`src/rtl/alu_op_sequencer.sv`:
```
// Command/result sequencer in front of a combinational add/sub/pass ALU.
// Registers ALU inputs, captures the result a cycle later, flags signed overflow.
module alu_op_sequencer #(
   parameter int unsigned WIDTH = 5,
   parameter int unsigned CNT_W = 8
) (
   input  logic             clk,
   input  logic             rst_n,
   input  logic             in_valid,
   output logic             in_ready,
   input  logic [WIDTH-1:0] in_a,
   input  logic [WIDTH-1:0] in_b,
   input  logic [1:0]       in_mode,
   input  logic             in_use_acc,
   output logic [WIDTH-1:0] alu_var_1,
   output logic [WIDTH-1:0] alu_var_2,
   output logic [1:0]       alu_mode,
   input  logic [WIDTH-1:0] alu_result,
   output logic             out_valid,
   input  logic             out_ready,
   output logic [WIDTH-1:0] out_result,
   output logic             out_ovf,
   output logic [CNT_W-1:0] ovf_cnt,
   input  logic             ovf_clr
);

   localparam int unsigned Msb = WIDTH - 1;

   typedef enum logic [1:0] {StIdle, StExec, StDone} state_e;

   state_e           state_q, state_d;
   logic [WIDTH-1:0] var_1_q, var_2_q, result_q, acc_q;
   logic [1:0]       mode_q;
   logic             valid_q, ovf_q;
   logic [CNT_W-1:0] cnt_q;
   logic             load, capture, handshake, ovf_calc;

   always_comb begin
      state_d   = state_q;
      load      = 1'b0;
      capture   = 1'b0;
      handshake = 1'b0;
      case (state_q)
         StIdle: begin
            if (in_valid) begin
               load    = 1'b1;
               state_d = StExec;
            end
         end
         StExec: begin
            capture = 1'b1;
            state_d = StDone;
         end
         StDone: begin
            if (out_ready) begin
               handshake = 1'b1;
               state_d   = StIdle;
            end
         end
         default: state_d = StIdle;
      endcase
   end

   // Overflow judged on sign bits of the operands actually presented to the ALU.
   always_comb begin
      ovf_calc = 1'b0;
      case (mode_q)
         2'b00:   ovf_calc = (var_1_q[Msb] == var_2_q[Msb]) && (alu_result[Msb] != var_1_q[Msb]);
         2'b11:   ovf_calc = (var_1_q[Msb] != var_2_q[Msb]) && (alu_result[Msb] != var_1_q[Msb]);
         default: ovf_calc = 1'b0;
      endcase
   end

   always_ff @(posedge clk or negedge rst_n) begin
      if (!rst_n) begin
         state_q  <= StIdle;
         var_1_q  <= '0;
         var_2_q  <= '0;
         mode_q   <= '0;
         result_q <= '0;
         ovf_q    <= 1'b0;
         valid_q  <= 1'b0;
         acc_q    <= '0;
         cnt_q    <= '0;
      end else begin
         state_q <= state_d;
         if (load) begin
            var_1_q <= in_use_acc ? acc_q : in_a;
            var_2_q <= in_b;
            mode_q  <= in_mode;
         end
         if (capture) begin
            result_q <= alu_result;
            ovf_q    <= ovf_calc;
            valid_q  <= 1'b1;
         end
         if (handshake) begin
            acc_q   <= result_q;
            valid_q <= 1'b0;
         end
         // Clear wins over a same-cycle increment.
         if (ovf_clr) begin
            cnt_q <= '0;
         end else if (handshake && ovf_q && !(&cnt_q)) begin
            cnt_q <= cnt_q + CNT_W'(1);
         end
      end
   end

   assign in_ready   = rst_n && (state_q == StIdle);
   assign alu_var_1  = var_1_q;
   assign alu_var_2  = var_2_q;
   assign alu_mode   = mode_q;
   assign out_valid  = valid_q;
   assign out_result = result_q;
   assign out_ovf    = ovf_q;
   assign ovf_cnt    = cnt_q;

endmodule

```
`config.mk`:
```
export PLATFORM = asap7
export DESIGN_NAME = alu_op_sequencer
export DESIGN_NICKNAME = d
export VERILOG_FILES = /design/src/rtl/alu_op_sequencer.sv
export SDC_FILE = /design/constraint.sdc
export NUM_CORES = 1
export LEC_CHECK = 0
export ABC_AREA = 1
export BUFFER_PORTS_ARGS = -buffer_cell BUFx4_ASAP7_75t_R
export CAP_MARGIN = 10
export CORE_UTILIZATION = 58
export CORNER = BC
export DETAILED_ROUTE_END_ITERATION = 12
export GPL_TIMING_DRIVEN = 0
export PLACE_DENSITY = 0.91
export SYNTH_ARGS = -nofsm -noshare
export SYNTH_HDL_FRONTEND = slang
export SYNTH_SLANG_ARGS = --single-unit
```
`constraint.sdc`:
```
# times in ps, capacitances in fF
create_clock -name clk -period 292 [get_ports clk]
set_input_delay 58.4 -clock clk [delete_from_list [all_inputs] [get_ports clk]]
set_output_delay 58.4 -clock clk [all_outputs]
set_load 5 [all_outputs]
```
==> reports/metrics.yaml, run 1 <==
clock_latency_ps: 37
reg2reg_to: "out_ovf$_DFFE_PN0P_"
hold_class: "in2async"
fin_nets: 297
synth_ff_type: "DFFASRHQNx1"
grt_usage_pct: 8.27
cts_hold_buf: 0
drt_first_pass_iters: 2
first_iter_violations: 37
overflow: 0
synth_cell_types: 22
reg2regPathDepth: 5
p_per_area_nw_per_um2: 24300
period_needed_ps: 203
timing.slew.headroom_pct: 79.0
pin_count: 51
row_count: 24
power_uw: 857
wire_per_inst_um: 1.46
start_util_pct: 60.9
dpl_cell_area_um2: 34.4
die_area_um2: 77.1
synth_area_um2: 26.7
vias: 1818
ir_drop_mv: 5.77
worstSetupPathType: "in2out"
grt_max_degree: 36
cts_setup_buffers: 0
utilization_pct: 80.6
setup_violations: 0
gp_congestion: 0.497
finalHoldViolations: 0
clk_pin_slew_ps: 22
drive_above_1_share_pct: 28.7
r2r_start: "state_q[0]$_DFFE_PN0P_"
ant_nets: 0
crit_path_end_kind: "primary output"
final_area_um2: 35.2
coreArea_um2: 43.7
totalWireLength_um: 472
arrival_ps: 145
status: "finished clean"
max_freq_mhz: 4920
synth_warnings: 1
detailed_place_hpwl_um: 371
async_flop_share_pct: 100
grt_pass1_vias: 1824
area_delta_synth_final_pct: 32.2
fin_tns_setup_ps: 0
cp_data_required_time_ps: 234
insertedDiodeCount: 0
die_y_um: 8.78
clock_path_buffers: 2
vias_per_cell: 5.63
drc: 0
die_w_um: 8.78
leakagePower_nw: 16.1
post_cts_resized: 0
r2r_slack_ps: 122
tightest_slew_ps: 67.1
cts_tree: "built"
post-route-period-util_pct: 69.6
port_buffers: 48
cts.sinks: 34
syn_avg_cell_area_um2: 0.143
crit_fanout: 35
drv_slew: 0
htreeDepth: 2
synth-seq-cells: 34
rsz0062_at_grt: "no"
cts_buffers: 5
maxCapViolCount: 0
worst_setup_path_start_kind: "primary input"
clock_skew_ps: 2.54
grt_pass1_wl_um: 810
seq_area_frac_synth_pct: 48.4
syn_inst: 186
cts-root-buf: "BUFx2"
metal layers:
metal	global-route usage (%)	vias up	wire length, µm
M1	-	718	-
M2	16.9	951	160
M3	15.9	115	226
M4	4.24	34	57
M5	3.82	0	27
M6	0	0	0
M7	0	-	0
placed cells by master, fill, tap and decap left out, drive strengths merged, types with 3 or more instances in the layout:
cell	synthesis	layout
BUF	6	62
NOR2	36	36
INV	35	35
DFFASRHQN	34	34
TIEHI	1	34
AO21	25	25
NAND2	13	13
OAI21	8	8
AND3	7	7
AOI21	7	7
AOI211	5	5
XOR2	4	4
NOR3	3	3
sequential cells by signal, summed over array words and instances, names as in the netlist:
register    flops
acc_q           5
alu_mode        2
alu_var_1       5
alu_var_2       5
out_ovf         1
out_result      5
out_valid       1
ovf_cnt         8
state_q         2
report_power, final:
| part | switching, mW | total (mW) | internal (mW) |
|---|---|---|---|
| clock | 0.0583 | 0.124 | 0.0657 |
| sequential | 0.0445 | 0.291 | 0.247 |
| combinational | 0.241 | 0.442 | 0.201 |
| total | 0.344 | 0.857 | 0.513 |
Yosys cell counts (all sizes together) (3+ instances only):
cell        n  area, µm²
AND3        7      0.612
AO21       25       2.22
BUF         6      0.773
DFFASRHQN  34       12.9
OAI21       8      0.933
AOI21       7      0.816
AOI211      5      0.875
NOR2       36       3.32
NOR3        3      0.481
NAND2      13       1.25
INV        35       1.60
XOR2        4      0.642
layout make-up:
type	count	area, µm²
timing repair buffer	48	4.90
tie	34	1.49
buffer	6	0.773
sequential	34	12.9
multi-input combinational	110	11.3
clock buffer	8	0.846
fill	220	8.50
tap	48	1.40
inverter	35	1.60
cells by family (layout without fill, tap and decap cells):
logic type / after synthesis / in the layout / share of synthesized area, %
other: 1 / 34 / 0.164
flip-flops: 34 / 34 / 48.4
AND/OR/NAND/NOR: 60 / 60 / 21.6
XOR/XNOR: 4 / 4 / 2.41
AO/OA/AOI/OAI: 46 / 46 / 18.5
buffers and inverters: 41 / 97 / 8.92
how the worst max path moves through the flow:
stage / from / endpoint / slack [ps] / cells past startpoint
finish: rst_n / in_ready / 89 / 3
global route: state_q[1]$_DFFE_PN0P_ / in_ready / 84 / 3
CTS: state_q[1]$_DFFE_PN0P_ / in_ready / 90 / 3
detailed placement: rst_n / in_ready / 91 / 3
global placement: rst_n / in_ready / 89 / 3
floorplan: ovf_cnt[4]$_DFFE_PN0P_ / ovf_cnt[2]$_DFFE_PN0P_ / 135 / 6
stage by stage:
| step | hold WS [ps] | instances | setup slack, ps |
|---|---|---|---|
| 3_5_place_dp | 40.3 | 315 | 90.8 |
| 4_1_cts | 29.7 | 323 | 89.6 |
| 5_1_grt | 26.3 | 323 | 84.0 |
| 3_3_place_gp | 39.5 | 315 | 89.4 |
| 2_1_floorplan | 38.3 | 219 | 135 |
| 6_report | 28.0 | 323 | 88.8 |
critical path, stage by stage:
cell    delay (ps)
BUFx4           34
AND3x1          23
BUFx4           22
Note: power is estimated with default switching activity, not from simulation.
==> inputs of run 2 (changes only) <==
Settings changed: CORE_UTILIZATION 58 to 49, PLACE_DENSITY 0.91 to 0.83.
Clock period 292 ps to 170 ps, I/O delays scaled along.
==> run 2 against run 1 <==
  * Global-route usage is 1.2 points lower
  * Clock-buffer cell count is 2 lower
  * Cell count increased by 5.0%
  * Design area up 3.1%
  * Die area grew 14%
  * Combinational power grew 80%
  * Flip-flop and latch count is the same
  * Critical path depth is the same
  * Setup slack got worse by 85 ps
==> reports/metrics.yaml, run 2 (synthesis results as in run 1) <==
die_w_um: 9.38  # was 8.78 µm
totalWireLength_um: 462  # was 472 µm
gp_congestion: 0.497  # about the same
die_y_um: 9.38  # was 8.78 µm
setup_violations: 0  # unchanged
worstPathCellList: "BUFx6f > AND3x1 > BUFx6f"  # was BUFx4 > AND3x1 > BUFx4
status: "finished clean"  # unchanged
grt_pass1_vias: 1900  # was 1824
wire_per_inst_um: 1.36  # was 1.46 µm
tightest_slew_ps: 63.9  # was 67.1 ps
grt_pass1_wl_um: 786  # was 810 µm
cts-root-buf: "BUFx2"  # unchanged
area_delta_synth_final_pct: 36.3  # was 32.2%
arrival_ps: 132  # was 145 ps
critical_path_buf_inv_count: 2  # unchanged
vias: 1849  # was 1818
clk_pin_slew_ps: 21  # was 22 ps
hold_ws_ps: 5.97  # was 28.0 ps
fin_nets: 309  # was 297
clock_skew_ps: 2.26  # was 2.54 ps
p_per_area_nw_per_um2: 40000  # was 24300 nW/µm²
finalHoldViolations: 0  # unchanged
crit_path_end_kind: "primary output"  # unchanged
r2r_slack_ps: 5  # was 122 ps
cts_hold_buf: 0  # unchanged
final_cell_mix: "BUFx4, DFFASRHQNx1, TIEHIx1, NOR2x1, INVx1"  # unchanged
first_iter_violations: 24  # was 37
clock_latency_ps: 37  # about the same
largest_register_ffs: 8  # unchanged
cts.sinks: 34  # unchanged
wl_m4_um: 48  # was 57 µm
grt_usage_pct: 7.06  # was 8.27%
wl_m3_um: 221  # was 226 µm
period_needed_ps: 166
reg2regPathDepth: 6  # was 5
cp_top_family: "flip-flops"  # was buffers and inverters
cts_buffers: 5  # unchanged
die_area_um2: 87.9  # was 77.1 µm²
pin_count: 51  # unchanged
fillers: 278  # was 220
rsz0062_at_grt: "yes"  # was no
drc: 0  # unchanged
cpMaxStageDelayCell: "DFFASRHQNx1"  # was BUFx4
critPathMaxStageDelay_ps: 44  # was 34 ps
layout_commonest_cell: "BUFx4"  # unchanged
detailed_place_hpwl_um: 352  # was 371 µm
crit_top_cell: "BUFx6f"  # was BUFx4
wirelength_m2_um: 160  # unchanged
reg2reg_to: "ovf_cnt[2]$_DFFE_PN0P_"  # was out_ovf$_DFFE_PN0P_
cts_tree: "built"  # unchanged
maxCapViolCount: 0  # unchanged
max_freq_mhz: 6030
post-route-period-util_pct: 97.5
htreeDepth: 2  # unchanged
worstSetupPathType: "reg2out"  # was in2out
crit_fanout: 5  # was 35
overflow: 0  # unchanged
hold_class: "in2async"  # unchanged
drv_slew: 0  # unchanged
timing.slew.headroom_pct: 80.0  # was 79.0%
clock_path_buffers: 2  # unchanged
row_count: 27  # was 24
leakagePower_nw: 17.5  # was 16.1 nW
vias_per_cell: 5.45  # was 5.63
start_util_pct: 49.8  # was 60.9%
port_buffers: 48  # unchanged
power_mw: 1.45  # was 857 µW
ant_nets: 0  # unchanged
ir_drop_mv: 7.38  # was 5.77 mV
insertedDiodeCount: 0  # unchanged
r2r_start: "ovf_cnt[4]$_DFFE_PN0P_"  # was state_q[0]$_DFFE_PN0P_
drive_above_1_share_pct: 32.3  # was 28.7%
cp_data_required_time_ps: 136  # was 234 ps
coreArea_um2: 53.5  # was 43.7 µm²
drt_first_pass_iters: 2  # unchanged
grt_max_degree: 36  # unchanged
worst_setup_path_start_kind: "register"  # was primary input
-- run 2: repair_timing --
| item | in CTS | in global routing |
|---|---|---|
| gates resized for setup | 2 | 5 |
| setup buffers | 3 | 9 |
| pin swaps | 0 | 4 |
| endpoints found under the setup margin | 4 | 13 |
-- run 2: stage by stage --
stage	cells	instance area [µm²]	utilization [%]	worst slack, ps	TNS (ps)
after floorplan	219	28.1	-	13.3	0
after global placement	321	34.6	64.6	4.69	0
after detailed placement	321	34.6	64.6	3.26	0
after CTS	330	35.4	66.1	-1.07	-1.07
after global routing	339	36.3	67.8	-1.25	-1.25
final	339	36.3	67.8	4.25	0
-- run 2: cell type report --
cell class              instances  area (µm²)  share of cell area, %
plain buffers                   6       0.787                   2.17
flip-flops and latches         34        12.9                   35.5
tie cells                      34        1.49                   4.09
well taps                      54        1.57                   4.34
clock buffers                   6       0.539                   1.49
multi-input cells             110        11.4                   31.4
repair buffers                 60        6.01                   16.5
inverters                      35        1.63                   4.50
-- run 2: worst max-delay path by stage --
stage | slack (ps) | endpoint | startpoint | cells past startpoint
detailed placement | 3 | ovf_cnt[2]$_DFFE_PN0P_ | ovf_cnt[0]$_DFFE_PN0P_ | 6
CTS | -1 | in_ready | state_q[1]$_DFFE_PN0P_ | 3
finish | 4 | in_ready | state_q[1]$_DFFE_PN0P_ | 3
floorplan | 13 | ovf_cnt[2]$_DFFE_PN0P_ | ovf_cnt[4]$_DFFE_PN0P_ | 6
global route | -1 | in_ready | state_q[1]$_DFFE_PN0P_ | 3
global placement | 5 | out_ovf$_DFFE_PN0P_ | state_q[0]$_DFFE_PN0P_ | 5
-- run 2: power breakdown --
part	total, mW	internal, mW	switching, mW
sequential	0.497	0.424	0.0727
clock	0.159	0.0662	0.0928
combinational	0.797	0.375	0.422
total	1.45	0.865	0.588
-- run 2: layer usage --
metal | GRT usage, % | part of all wire, % | vias to the layer above
M7 | 0 | 0 | -
M1 | - | - | 740
M5 | 3.87 | 6.7 | 0
M6 | 0 | 0 | 0
M4 | 3.66 | 10 | 35
M2 | 13.8 | 35 | 983
M3 | 13.6 | 48 | 91
==> inputs of run 3 (changes only) <==
Settings changed: SETUP_SLACK_MARGIN from default to 30.0.
==> run 3 against run 2 <==
  * The run now ends with hold timing unresolved
  * Largest power group unchanged
  * Largest cell class unchanged
  * Combinational power increased by 43%
  * Setup slack got worse by 3.2 ps
  * First-iteration DRC count rose by 38%
  * Non-clock buffer count is 45 higher
  * Sequential share of layout area is 5.3 points lower
  * Maximum frequency decreased by 1.9%
  * Utilization up 12 points
  * Design area up 18%
==> reports/metrics.yaml, run 3 (synthesis results as in run 1) <==
worst_setup_path_start_kind: "register"  # unchanged
die_area_um2: 87.9  # unchanged
dpl.cell_count: 321  # unchanged
post-route-period-util_pct: 99.4  # was 97.5%
die_w_um: 9.38  # unchanged
reg2regPathDepth: 7  # was 6
power_mw: 1.80  # was 1.45 mW
fin_tns_setup_ps: 0  # unchanged
max_freq_mhz: 5920  # was 6030 MHz
grtUsagem2_pct: 15.7  # was 13.8%
drt_first_pass_iters: 2  # unchanged
period_needed_ps: 169  # was 166 ps
cts-root-buf: "BUFx2"  # unchanged
final_cells: 386  # was 339
totalWireLength_um: 584  # was 462 µm
die_y_um: 9.38  # unchanged
clock_skew_ps: 3.02  # was 2.26 ps
drc: 0  # unchanged
rsz0062_at_grt: "yes"  # unchanged
timing.slew.headroom_pct: 76.0  # was 80.0%
insertedDiodeCount: 0  # unchanged
row_count: 27  # unchanged
clock_latency_ps: 38  # was 37 ps
grt_pass1_wl_um: 904  # was 786 µm
grt_usage_pct: 8.12  # was 7.06%
vias: 2173  # was 1849
largest_register_ffs: 8  # unchanged
ant_nets: 0  # unchanged
cp_data_required_time_ps: 196  # was 136 ps
fillers: 224  # was 278
clock_path_buffers: 2  # unchanged
first_iter_violations: 33  # was 24
gp_congestion: 0.542  # was 0.497
vias_per_cell: 5.63  # was 5.45
cts_buffers: 5  # unchanged
tightest_slew_ps: 76.8  # was 63.9 ps
r2r_start: "state_q[1]$_DFFE_PN0P_"  # was ovf_cnt[4]$_DFFE_PN0P_
area_delta_synth_final_pct: 60.3  # was 36.3%
coreArea_um2: 53.5  # unchanged
hold_ws_ps: -1.40  # was 5.97 ps
grt_pass1_vias: 2099  # was 1900
port_buffers: 48  # unchanged
fin_nets: 354  # was 309
ir_drop_mv: 8.37  # was 7.38 mV
cts_tree: "built"  # unchanged
startpoint: "state_q[1]$_DFFE_PN0P_"  # unchanged
pre_cts_ws_ps: 4.98  # was 3.26 ps
grt_busiest_layer: "M3"  # was M2
crit_path_end_kind: "register"  # was primary output
cts.sinks: 34  # unchanged
p_per_area_nw_per_um2: 42100  # was 40000 nW/µm²
worstSetupPathType: "reg2reg"  # was reg2out
start_util_pct: 49.8  # unchanged
setup_violations: 0  # unchanged
status: "complete, but fails checks"  # was finished clean
overflow: 0  # unchanged
final_cell_mix: "BUFx3, BUFx6f, DFFASRHQNx1, TIEHIx1, NOR2x1"  # was BUFx4, DFFASRHQNx1, TIEHIx1, NOR2x1, INVx1
leakagePower_nw: 24.6  # was 17.5 nW
detailed_place_hpwl_um: 350  # was 352 µm
critPathCapture: "alu_var_1[3]$_DFFE_PN0P_"  # was in_ready
finalHoldViolations: 2  # was 0
reg2reg_to: "alu_var_1[3]$_DFFE_PN0P_"  # was ovf_cnt[2]$_DFFE_PN0P_
drive_above_1_share_pct: 48.8  # was 32.3%
grt_max_degree: 36  # unchanged
layout_commonest_cell: "BUFx3"  # was BUFx4
hold_class: "in2async"  # unchanged
pin_count: 51  # unchanged
clk_pin_slew_ps: 24  # was 21 ps
drv_slew: 0  # unchanged
arrival_ps: 195  # was 132 ps
use_m3_pct: 17.3  # was 13.6%
maxCapViolCount: 0  # unchanged
htreeDepth: 2  # unchanged
setup_slack_ps: 1.10  # was 4.25 ps
violations: "hold timing"
crit_fanout: 10  # was 5
grt_util_m4_pct: 3.80  # was 3.66%
cts_hold_buf: 0  # unchanged
wire_per_inst_um: 1.51  # was 1.36 µm
r2r_slack_ps: 1  # was 5 ps
-- run 3: cell count changes in the layout (fill, tap and decap cells not counted), sizes merged --
cell	delta
INV	+1
BUF	+46
-- run 3: repair_timing --
action,CTS,global route
cloned,1,1
pin swaps,6,13
setup buffers,41,14
gates resized for setup,70,21
setup endpoints to repair,54,61
-- run 3: how the worst min path moves through the flow --
stage | startpoint | to | slack (ps) | cells after the start
final | rst_n | alu_var_1[3]$_DFFE_PN0P_ | -1 | 1
after global routing | rst_n | alu_var_1[3]$_DFFE_PN0P_ | 2 | 1
after CTS | rst_n | out_valid$_DFFE_PN0P_ | 5 | 1
after detailed placement | out_valid$_DFFE_PN0P_ | out_valid$_DFFE_PN0P_ | 40 | 1
after global placement | out_valid$_DFFE_PN0P_ | out_valid$_DFFE_PN0P_ | 39 | 1
after floorplan | rst_n | acc_q[0]$_DFFE_PN0P_ | 17 | 0
-- run 3: critical path, cell delays in order, from the launching register on --
cell and delay (ps):
DFFASRHQNx1 46, BUFx6f 15, BUFx4f 18, AND3x1 22
BUFx6f 17, INVx6 9, AOI211x1 12, AO21x1 15
-- run 3: routing by layer --
layer  wire, µm  share of wire [%]  vias to the layer above
M1            -                  -                      832
M2          187                 32                     1163
M3          308                 53                      138
M4           59                 10                       40
M5           28                4.8                        0
M6            0                  0                        0
M7            0                  0                        -
-- run 3: power by group --
| group | total, mW | switching (mW) | internal [mW] |
|---|---|---|---|
| sequential | 0.503 | 0.0788 | 0.424 |
| combinational | 1.14 | 0.530 | 0.608 |
| clock | 0.159 | 0.101 | 0.0577 |
| total | 1.80 | 0.710 | 1.09 |
-- run 3: through the flow --
step                util (%)  hold WS, ps  instance area [µm²]
finish                  79.8        -1.40                 42.7
global route            79.8         2.35                 42.7
CTS                     75.9         5.24                 40.6
detailed placement      64.9         39.6                 34.7
global placement        64.9         39.0                 34.7
floorplan                  -         17.1                 28.3
-- run 3: area by class of cell --
type                       count  area (µm²)  area share (%)
buffer                         6       0.846            1.98
clock buffer                   7       0.510            1.19
clock inverter                 1      0.0729           0.171
inverter                      35        1.94            4.54
multi-input combinational    110        12.0            28.1
sequential                    34        12.9            30.2
tap                           54        1.57            3.69
tie                           34        1.49            3.48
timing repair buffer         105        11.4            26.7
